$ cat config.mk
export PLATFORM = ihp-sg13g2
export DESIGN_NAME = unidade_controlo
export DESIGN_NICKNAME = d
export VERILOG_FILES = /design/src/rtl/unidade_controlo.sv
export SDC_FILE = /design/constraint.sdc
export NUM_CORES = 1
export LEC_CHECK = 0
export ABC_AREA = 0
export BUFFER_PORTS_ARGS = -buffer_cell sg13g2_buf_2
export CAP_MARGIN = 20
export CORE_MARGIN = 20
export CORE_UTILIZATION = 30
export CTS_CLUSTER_DIAMETER = 50
export DETAILED_ROUTE_END_ITERATION = 10
export PLACE_DENSITY = 0.55
export SLEW_MARGIN = 20
export SYNTH_ARGS = -nofsm -noshare
export SYNTH_HDL_FRONTEND = slang
export SYNTH_SLANG_ARGS = --single-unit
$ cat constraint.sdc
create_clock -name clock -period 2.65 [get_ports clock]
set_clock_uncertainty 0.2 [all_clocks]
set_input_delay 0.3975 -clock clock [delete_from_list [all_inputs] [get_ports clock]]
set_output_delay 0.3975 -clock clock [all_outputs]
set_load 0.05 [all_outputs]
$ cat src/rtl/unidade_controlo.sv
// Control unit of the LSDi 8-bit teaching processor: PC, instruction register,
// register file, accumulator, zero flag and I/O ports, sequenced FETCH/EXECUTE.
module unidade_controlo (
  input  logic       clock,
  input  logic       reset,
  input  logic       arranque,
  input  logic [7:0] dado,
  input  logic [7:0] entrada,
  output logic [4:0] endereco,
  output logic [7:0] saida,
  output logic       saida_valida,
  output logic       parado
);

  typedef enum logic [1:0] {IDLE, FETCH, EXECUTE, HALT} state_t;

  state_t     state_reg, state_next;
  logic [4:0] pc_reg, pc_next;
  logic [7:0] ir_reg, ir_next;
  logic [7:0] acc_reg, acc_next;
  logic       z_reg, z_next;
  logic [7:0] saida_reg, saida_next;
  logic       valida_reg, valida_next;
  logic [7:0] rf_reg [8];

  logic       rf_we;
  logic [7:0] rf_wdata;
  logic [2:0] op, rsel;
  logic [1:0] fsel;
  logic [4:0] alvo;
  logic [7:0] rd, soma, dif, dec;

  assign op   = ir_reg[7:5];
  assign rsel = ir_reg[4:2];
  assign fsel = ir_reg[1:0];
  assign alvo = ir_reg[4:0];
  assign rd   = rf_reg[rsel];
  assign soma = acc_reg + rd;
  assign dif  = acc_reg - rd;
  assign dec  = rd - 8'd1;

  always_comb begin
    state_next  = state_reg;
    pc_next     = pc_reg;
    ir_next     = ir_reg;
    acc_next    = acc_reg;
    z_next      = z_reg;
    saida_next  = saida_reg;
    valida_next = 1'b0;
    rf_we       = 1'b0;
    rf_wdata    = acc_reg;
    case (state_reg)
      IDLE: begin
        if (arranque) state_next = FETCH;
      end
      FETCH: begin
        ir_next    = dado;
        pc_next    = pc_reg + 5'd1;
        state_next = EXECUTE;
      end
      EXECUTE: begin
        state_next = FETCH;
        case (op)
          3'b000: begin
            case (fsel)
              2'b00: begin acc_next = rd;   z_next = (rd == 8'd0);   end
              2'b01: begin acc_next = soma; z_next = (soma == 8'd0); end
              2'b10: begin acc_next = dif;  z_next = (dif == 8'd0);  end
              default: begin rf_we = 1'b1; rf_wdata = acc_reg; end
            endcase
          end
          3'b001: begin
            rf_we    = 1'b1;
            rf_wdata = dec;
            z_next   = (dec == 8'd0);
          end
          3'b010: begin
            rf_we    = 1'b1;
            rf_wdata = entrada;
          end
          3'b011: begin
            saida_next  = rd;
            valida_next = 1'b1;
          end
          // Jumps overwrite the PC already incremented during FETCH
          3'b100: if (z_reg) pc_next = alvo;
          3'b101: pc_next = alvo;
          3'b110: if (!z_reg) pc_next = alvo;
          default: state_next = HALT;
        endcase
      end
      default: state_next = HALT;
    endcase
  end

  always_ff @(posedge clock) begin
    if (reset) begin
      state_reg  <= IDLE;
      pc_reg     <= 5'd0;
      ir_reg     <= 8'd0;
      acc_reg    <= 8'd0;
      z_reg      <= 1'b0;
      saida_reg  <= 8'h00;
      valida_reg <= 1'b0;
      for (int i = 0; i < 8; i++) rf_reg[i] <= 8'd0;
    end else begin
      state_reg  <= state_next;
      pc_reg     <= pc_next;
      ir_reg     <= ir_next;
      acc_reg    <= acc_next;
      z_reg      <= z_next;
      saida_reg  <= saida_next;
      valida_reg <= valida_next;
      if (rf_we) rf_reg[rsel] <= rf_wdata;
    end
  end

  assign endereco     = pc_reg;
  assign saida        = saida_reg;
  assign saida_valida = valida_reg;
  assign parado       = (state_reg == HALT);

endmodule
==> impl_metrics.env, run 1 <==
export IMPL_status="finished with violations"
export IMPL_violations="max-fanout violations"
export IMPL_root_buffer="buf_8"
export IMPL_hp_class="in -> reg"
export IMPL_rsz0062_at_grt="no"
export IMPL_regArea_um2=4900
export IMPL_start_util_pct=31.1
export IMPL_r2r_end="acc_reg[5]"
export IMPL_largest_register_ffs=64
export IMPL_swShare_pct=16.4
export IMPL_antenna_found_initial=0
export IMPL_grt_usage_pct=5.68
export IMPL_yosysTopAreaCell="dfrbpq_1"
export IMPL_layout_drive_gt1_share_pct=6.48
export IMPL_ant_nets=0
export IMPL_synth_area_um2=11400
export IMPL_h_tree_depth=4
export IMPL_clkTransAtPathRegs_ns=0.03
export IMPL_ys_warn_count=1
export IMPL_cp_start_kind="flop"
export IMPL_io_buffers=33
export IMPL_cts_tree="built"
export IMPL_cellPowerDensity_nw_per_um2=277
export IMPL_drt_wl_total_mm=23.0
export IMPL_min_path_cells=3
export IMPL_die_w_um=235
export IMPL_yosys_top_cells_area="dfrbpq_1, mux2_1, nand2_1"
export IMPL_clockBufferDepth=2
export IMPL_fin_nets=889
export IMPL_holdBufCountCts=0
export IMPL_grt_pass1_vias=5434
export IMPL_hp_start="dado[0]"
export IMPL_wl_metal2_mm=11.5
export IMPL_area_delta_synth_final_pct=15.3
export IMPL_vias=5293
export IMPL_finalSetupViolCount=0
export IMPL_utilization_pct=35.8
export IMPL_slew_headroom_pct=73.8
export IMPL_hold_viol_final=0
export IMPL_overflow=0
export IMPL_criticalPathCategory="reg -> reg"
export IMPL_drc=0
export IMPL_drt_iter0_drc=230
export IMPL_io_pins=34
export IMPL_syn_inst=718
export IMPL_clk_latency_ns=0.31
export IMPL_fmax_mhz=409
export IMPL_post_route_period_util_pct=92.2
export IMPL_period_minus_slack_ns=2.44
export IMPL_n_antenna_cell=0
export IMPL_irDropWorstVdd_mv=4.97
export IMPL_arrival_ns=2.44
export IMPL_die_y_um=235
export IMPL_p_clk_share_pct=38.5
export IMPL_final_cell_mix="tiehi, dfrbpq_1, nand2_1"
export IMPL_grt_max_degree=17
export IMPL_multiInputGateArea_um2=5840
export IMPL_p_seq_share_pct=56.9
export IMPL_reg2reg_depth=11
export IMPL_yosysTopAreaCellShare_pct=42.8
export IMPL_switchingPower_mw=0.599
export IMPL_clock_sinks=100
export IMPL_ys_seq_area_share_pct=42.8
export IMPL_cts_made_buffers=17
export IMPL_core_um2=36800
export IMPL_dp_cells=851
export IMPL_final_cells=880
export IMPL_synthDistinctLibCells=34
export IMPL_end_kind="flop"
export IMPL_wl_metal4_um=982
export IMPL_fillCellCount=2408
export IMPL_power_frac_comb_pct=4.7
export IMPL_fin_tns_setup_ns=0
export IMPL_firstDrtPassIters=4
export IMPL_synthFlopType="dfrbpq_1"
export IMPL_place_congestion=0.457
export IMPL_wire_per_inst_um=26.1
export IMPL_metal3_length_mm=10.4
export IMPL_required_ns=2.65
export IMPL_layout_commonest_cell="tiehi"
export IMPL_grt_pass1_wl_mm=36.0
export IMPL_die_area_um2=55400
export IMPL_slew_violations=0
export IMPL_num_tap_cells=0
export IMPL_max_cap_violations=0
export IMPL_rows=50
export IMPL_whs_endpoint="ir_reg[0]"
export IMPL_crit_fanout=8
export IMPL_intPower_mw=3.05
export IMPL_vias_per_cell=6.01
export IMPL_hpwlAfterDp_mm=17.4
export IMPL_drv_fanout=1
export IMPL_power_mw=3.65
export IMPL_avgSynthCellArea_um2=15.9
export IMPL_synth_seq_cells=100
export IMPL_worstMarginPinSlew_ns=0.656
export IMPL_rrSetupSlack_ns=0.21
export IMPL_leakage_nw=1520
==> worst max-delay path, stage by stage (launching register included) <==
cell and delay, ns:
dfrbpq_1 0.34, mux4_1 0.30, mux2_1 0.15, buf_1 0.17, a22oi_1 0.22, o21ai_1 0.15, a221oi_1 0.25, a21o_1 0.16
xnor2_1 0.09, nor2_1 0.08, mux2_1 0.17, and2_1 0.07
==> per-stage QoR <==
stage	hold slack, ns	setup slack (ns)	cell area, um2
2_1_floorplan	0.0772	0.566	12200
3_3_place_gp	0.0894	0.136	12400
3_5_place_dp	0.0915	0.137	12400
4_1_cts	0.0357	0.130	13200
5_1_grt	0.0517	0.00709	13200
6_report	0.0607	0.207	13200
==> kinds of logic after synthesis <==
| group | after synthesis | share of synthesized area (%) |
|---|---|---|
| AO/OA/AOI/OAI | 130 | 11.3 |
| XOR/XNOR | 21 | 2.66 |
| flip-flops | 100 | 42.8 |
| other | 1 | 0.0634 |
| multiplexers | 74 | 14.3 |
| buffers and inverters | 86 | 6.07 |
| AND/OR/NAND/NOR | 306 | 22.8 |
==> power groups by stage <==
stage | Sequential (mW) | Combinational (mW) | Clock [mW]
detailed placement | 2.10 | 0.171 | 0
finish | 2.08 | 0.171 | 1.40
global placement | 2.10 | 0.171 | 0
CTS | 2.08 | 0.171 | 1.43
floorplan | 2.09 | 0.135 | 0
global route | 2.08 | 0.191 | 1.49
==> layer usage <==
metal	vias to the layer above	GRT usage, %	part of all wire, %
Metal1	2773	-	-
Metal4	2	0	4.3
Metal2	2397	13.8	50
Metal3	121	9.39	45
Metal5	-	0	0.26
==> synth_stat cells, types with 7 or more instances <==
master	instances
nor3_1	28
dfrbpq_1	100
o21ai_1	68
a22oi_1	24
nor2_1	58
a21oi_1	24
mux4_1	15
nand2_1	85
nand2b_1	33
mux2_1	59
nor2b_1	45
buf_4	7
a221oi_1	9
buf_1	53
nand3_1	13
xnor2_1	16
buf_2	7
inv_1	17
and2_1	13
==> layout make-up <==
type	instances	share of cell area, %
inverter	18	0.756
multi-input combinational	531	44.3
clock inverter	12	0.495
tie	100	5.50
clock buffer	17	5.68
sequential	100	37.1
timing repair buffer	102	6.17
==> repair_timing <==
action,CTS,global route
setup buffers,0,0
setup endpoints to repair,0,4
gates resized for setup,0,2
==> how the worst max path moves through the flow <==
stage,start,end,cells past startpoint
2_1_floorplan,flop,z_reg,13
6_report,flop,acc_reg[5],11
4_1_cts,flop,acc_reg[7],12
3_5_place_dp,flop,z_reg,11
5_1_grt,flop,acc_reg[7],12
3_3_place_gp,flop,acc_reg[7],12
No activity file was read; power rests on OpenSTA's default activity.
==> run 2: changes to the inputs <==
--- a/config.mk
+++ b/config.mk
@@ -13,6 +13,7 @@
 export CTS_CLUSTER_DIAMETER = 50
 export DETAILED_ROUTE_END_ITERATION = 10
 export PLACE_DENSITY = 0.55
+export REMOVE_ABC_BUFFERS = 1
 export SLEW_MARGIN = 20
 export SYNTH_ARGS = -nofsm -noshare
 export SYNTH_HDL_FRONTEND = slang
==> run 2 against run 1 <==
The run still ends with max-fanout violations unresolved. Setup slack gained 0.0046 ns. Sequential cell count did not move. First-iteration DRC count up 6.5%.
==> impl_metrics.env, run 2 (same netlist as run 1, synthesis figures left out) <==
export IMPL_status="finished with violations"
export IMPL_io_buffers=33
export IMPL_die_area_um2=55400
export IMPL_area_delta_synth_final_pct=15.6
export IMPL_grt_pass1_wl_mm=35.7
export IMPL_ant_nets=0
export IMPL_p_clk_share_pct=38.3
export IMPL_cp_start_kind="flop"
export IMPL_intPower_mw=3.05
export IMPL_clock_sinks=100
export IMPL_firstDrtPassIters=4
export IMPL_utilization_pct=35.9
export IMPL_vias=5175
export IMPL_start_util_pct=31.1
export IMPL_max_cap_violations=0
export IMPL_final_area_um2=13200
export IMPL_cts_resized=0
export IMPL_power_mw=3.65
export IMPL_slew_headroom_pct=80.9
export IMPL_rows=50
export IMPL_criticalPathCategory="reg -> reg"
export IMPL_overflow=0
export IMPL_arrival_ns=2.43
export IMPL_rsz0062_at_grt="no"
export IMPL_drt_wl_total_mm=22.9
export IMPL_cts_setup_buffers=0
export IMPL_die_w_um=235
export IMPL_drc=0
export IMPL_drv_fanout=1
export IMPL_end_kind="flop"
export IMPL_fin_ws_ns=0.212
export IMPL_irDropWorstVdd_mv=5.59
export IMPL_hp_class="in -> reg"
export IMPL_fmax_mhz=410
export IMPL_grt_pass1_vias=5468
export IMPL_n_antenna_cell=0
export IMPL_p_seq_share_pct=56.9
export IMPL_cts_tree="built"
export IMPL_die_y_um=235
export IMPL_cts_made_buffers=17
export IMPL_violations="max-fanout violations"
export IMPL_antenna_found_initial=0
export IMPL_core_um2=36800
export IMPL_vias_per_cell=5.85
export IMPL_layout_drive_gt1_share_pct=6.78
export IMPL_whs_ns=0.0730
export IMPL_power_frac_comb_pct=4.9
export IMPL_drt_iter0_drc=245
export IMPL_switchingPower_mw=0.593
export IMPL_cellPowerDensity_nw_per_um2=276
export IMPL_required_ns=2.64
export IMPL_placed_area_um2=12400
export IMPL_largest_register_ffs=64
export IMPL_clk_latency_ns=0.31
export IMPL_crit_fanout=8
export IMPL_slew_violations=0
export IMPL_num_tap_cells=0
export IMPL_holdBufCountCts=0
export IMPL_post_route_period_util_pct=92.0
export IMPL_leakage_nw=1530
export IMPL_wire_per_inst_um=25.9
export IMPL_fin_nets=894
export IMPL_swShare_pct=16.3
export IMPL_hold_viol_final=0
export IMPL_io_pins=34
export IMPL_fillCellCount=2373
export IMPL_place_congestion=0.468
export IMPL_clkTransAtPathRegs_ns=0.03
export IMPL_period_minus_slack_ns=2.44
export IMPL_clockBufferDepth=2
export IMPL_place_ws_ns=0.0658
export IMPL_grt_max_degree=17
export IMPL_hpwlAfterDp_mm=17.8
export IMPL_finalSetupViolCount=0
export IMPL_grt_usage_pct=5.63
export IMPL_final_cell_mix="dfrbpq_1, tiehi, nand2_1"
export IMPL_h_tree_depth=4
export IMPL_root_buffer="buf_8"
export IMPL_worstMarginPinSlew_ns=0.479
-- run 2: cell types whose count changed in the layout (fill, tap and decap cells not counted) --
cell / previous run / this run
dfrbpq_2: 1 / 0
buf_2: 33 / 38
buf_4: 2 / 1
dfrbpq_1: 99 / 100
buf_1: 67 / 68
-- run 2: path summary, 6_finish.rpt --
kind / endpoint / start / cells past startpoint / slack (ns)
max: z_reg / flop / 11 / 0.21
min: ir_reg[0] / dado[0] / 3 / 0.07
max reg2reg: z_reg / flop / 11 / 0.21
min reg2reg: saida[0] / saida[0] / 2 / 0.10
-- run 2: critical path: stages (launching register included) --
cell and delay, ns:
dfrbpq_1 0.32, mux2_1 0.21, mux4_1 0.29, buf_1 0.18, a22oi_1 0.15, o21ai_1 0.14, a221oi_1 0.24, a221oi_1 0.10
or3_1 0.17, a21o_1 0.13, o21ai_1 0.11, a21o_1 0.09
-- run 2: final cells by class --
type                       count  area (um2)  area share, %
inverter                      18        99.8          0.754
timing repair buffer         107         853           6.44
multi-input combinational    531        5840           44.2
clock inverter                12        65.3          0.493
clock buffer                  17         749           5.66
sequential                   100        4900           37.0
tie                          100         726           5.48
-- run 2: routing by layer --
metal	global-route usage, %	vias to the layer above	wire (um)
Metal1	-	2784	-
Metal2	14.0	2328	12600
Metal3	8.89	63	9920
Metal4	0.182	0	337
Metal5	0	-	0
-- run 2: power groups by stage --
stage          combinational, mW  sequential [mW]  clock (mW)
2_1_floorplan              0.102             2.10           0
3_3_place_gp               0.176             2.09           0
3_5_place_dp               0.176             2.09           0
4_1_cts                    0.176             2.07        1.43
5_1_grt                    0.196             2.08        1.49
6_report                   0.177             2.08        1.40
-- run 2: stage by stage --
stage                     cells  TNS (ns)
after detailed placement    856         0
final                       885         0
after global routing        885         0
after floorplan             749  -0.00261
after global placement      856         0
after CTS                   885         0
==> run 3: changes to the inputs <==
--- a/config.mk
+++ b/config.mk
@@ -14,6 +14,7 @@
 export DETAILED_ROUTE_END_ITERATION = 10
 export PLACE_DENSITY = 0.55
 export REMOVE_ABC_BUFFERS = 1
+export SETUP_SLACK_MARGIN = 0.4
 export SLEW_MARGIN = 20
 export SYNTH_ARGS = -nofsm -noshare
 export SYNTH_HDL_FRONTEND = slang
==> run 3 against run 2 <==
The run still ends with max-fanout violations unresolved. Core utilization increased by 0.64 points. Maximum frequency up 7.7%. Sequential power hardly changed. Critical path depth shrank 1. Via count increased by 2.1%. Critical path type unchanged. Largest cell class unchanged. Highest routed layer unchanged.
==> impl_metrics.env, run 3 (same netlist as run 1, synthesis figures left out) <==
export IMPL_status="finished with violations"
export IMPL_violations="max-fanout violations"
export IMPL_cts_made_buffers=17
export IMPL_overflow=0
export IMPL_rows=50
export IMPL_min_path_cells=3
export IMPL_ant_nets=0
export IMPL_highest_layer="Metal4"
export IMPL_rsz0062_at_grt="yes"
export IMPL_die_w_um=235
export IMPL_period_minus_slack_ns=2.26
export IMPL_clkTransAtPathRegs_ns=0.03
export IMPL_clock_sinks=100
export IMPL_n_antenna_cell=0
export IMPL_criticalPathCategory="reg -> reg"
export IMPL_wl_metal2_mm=12.7
export IMPL_vias_per_cell=5.84
export IMPL_max_cap_violations=0
export IMPL_path_buf_inv=1
export IMPL_start_util_pct=31.1
export IMPL_grt_pass1_wl_mm=35.9
export IMPL_largest_register_ffs=64
export IMPL_die_area_um2=55400
export IMPL_irDropWorstVdd_mv=5.59
export IMPL_drv_fanout=1
export IMPL_clk_latency_ns=0.31
export IMPL_power_frac_comb_pct=4.9
export IMPL_grt_usage_pct=5.67
export IMPL_hold_viol_final=0
export IMPL_critical_path_depth=10
export IMPL_clockBufferDepth=2
export IMPL_hpwlAfterDp_mm=17.8
export IMPL_antenna_found_initial=0
export IMPL_wl_metal4_um=564
export IMPL_die_y_um=235
export IMPL_h_tree_depth=4
export IMPL_final_cell_mix="tiehi, dfrbpq_1, nand2_1"
export IMPL_worstMarginPinSlew_ns=0.501
export IMPL_drt_iter0_drc=264
export IMPL_fin_nets=914
export IMPL_slowest_stage="mux4_1"
export IMPL_vias=5286
export IMPL_slew_headroom_pct=80.0
export IMPL_io_buffers=33
export IMPL_arrival_ns=2.26
export IMPL_critPathMaxStageDelay_ns=0.27
export IMPL_cellPowerDensity_nw_per_um2=271
export IMPL_area_delta_synth_final_pct=17.7
export IMPL_holdBufCountCts=0
export IMPL_hp_class="in -> reg"
export IMPL_grt_max_degree=17
export IMPL_reg2reg_depth=10
export IMPL_swShare_pct=16.3
export IMPL_layout_commonest_cell="tiehi"
export IMPL_post_route_period_util_pct=85.4
export IMPL_metal3_length_mm=9.98
export IMPL_switchingPower_mw=0.595
export IMPL_cp_start_kind="flop"
export IMPL_cp_top_family="compound AO/OA/AOI/OAI gates"
export IMPL_p_seq_share_pct=56.8
export IMPL_required_ns=2.64
export IMPL_grt_pass1_vias=5494
export IMPL_leakage_nw=1520
export IMPL_firstDrtPassIters=4
export IMPL_finalSetupViolCount=0
export IMPL_fin_tns_setup_ns=0
export IMPL_cts_tree="built"
export IMPL_root_buffer="buf_8"
export IMPL_power_mw=3.65
export IMPL_drc=0
export IMPL_p_clk_share_pct=38.3
export IMPL_crit_path_frequent_cell="a221oi_1"
export IMPL_wire_per_inst_um=25.6
export IMPL_crit_fanout=8
export IMPL_layout_drive_gt1_share_pct=8.51
export IMPL_fmax_mhz=442
export IMPL_num_tap_cells=0
export IMPL_crit_chain="mux2_1 > mux4_1 > a22oi_1 > or2_1 > a221oi_1 > o21ai_1 > buf_2 > a221oi_1 > or4_1 > a21o_1"
export IMPL_intPower_mw=3.06
export IMPL_core_um2=36800
export IMPL_slew_violations=0
export IMPL_io_pins=34
export IMPL_drt_wl_total_mm=23.2
export IMPL_place_congestion=0.468
export IMPL_end_kind="flop"
## run 3: worst paths after layout
kind | endpoint | slack [ns] | from
setup reg to reg | z_reg | 0.39 | flop
hold / removal | ir_reg[0] | 0.07 | dado[0]
setup / recovery | z_reg | 0.39 | flop
hold reg to reg | rf_reg[6][5] | 0.10 | rf_reg[6][5]
## run 3: what timing repair did
item,4_1_cts,5_1_grt
setup buffers,5,15
setup endpoints to repair,43,37
gates cloned,0,0
pin swaps,4,15
resized for setup,15,9
## run 3: per-stage QoR
step | hold slack, ns | util (%) | cell area [um2] | instances | setup slack [ns]
3_5_place_dp | 0.0934 | 33.7 | 12400 | 856 | 0.0658
5_1_grt | 0.0617 | 36.6 | 13500 | 905 | 0.274
3_3_place_gp | 0.0914 | 33.7 | 12400 | 856 | 0.128
2_1_floorplan | 0.0760 | - | 11600 | 749 | -0.00261
4_1_cts | 0.0636 | 36.2 | 13300 | 890 | 0.403
6_report | 0.0735 | 36.6 | 13500 | 905 | 0.386
## run 3: worst reg2reg max path, stage delays in order, from the launching register on
cell and delay [ns]:
dfrbpq_2 0.26, mux2_1 0.19, mux4_1 0.27, a22oi_1 0.19, or2_1 0.16, a221oi_1 0.12, o21ai_1 0.20, buf_2 0.16
a221oi_1 0.09, or4_1 0.20, a21o_1 0.12
## run 3: cell type report
class                      count  area (um2)
clock buffer                  17         749
multi-input combinational    531        5860
fill                        2365       23400
inverter                      18        99.8
tie                          100         726
sequential                   100        4900
timing repair buffer         127        1070
clock inverter                12        65.3
## run 3: power by group through the flow
stage / combinational, mW / clock, mW / sequential (mW)
final: 0.179 / 1.40 / 2.08
after CTS: 0.177 / 1.43 / 2.08
after floorplan: 0.102 / 0 / 2.10
after global routing: 0.198 / 1.49 / 2.08
after detailed placement: 0.176 / 0 / 2.09
after global placement: 0.176 / 0 / 2.09
## run 3: metal layers
layer / vias to the layer above / GRT usage [%]
Metal2: 2368 / 14.1
Metal5: - / 0
Metal4: 0 / 0.190
Metal1: 2824 / -
Metal3: 94 / 8.93
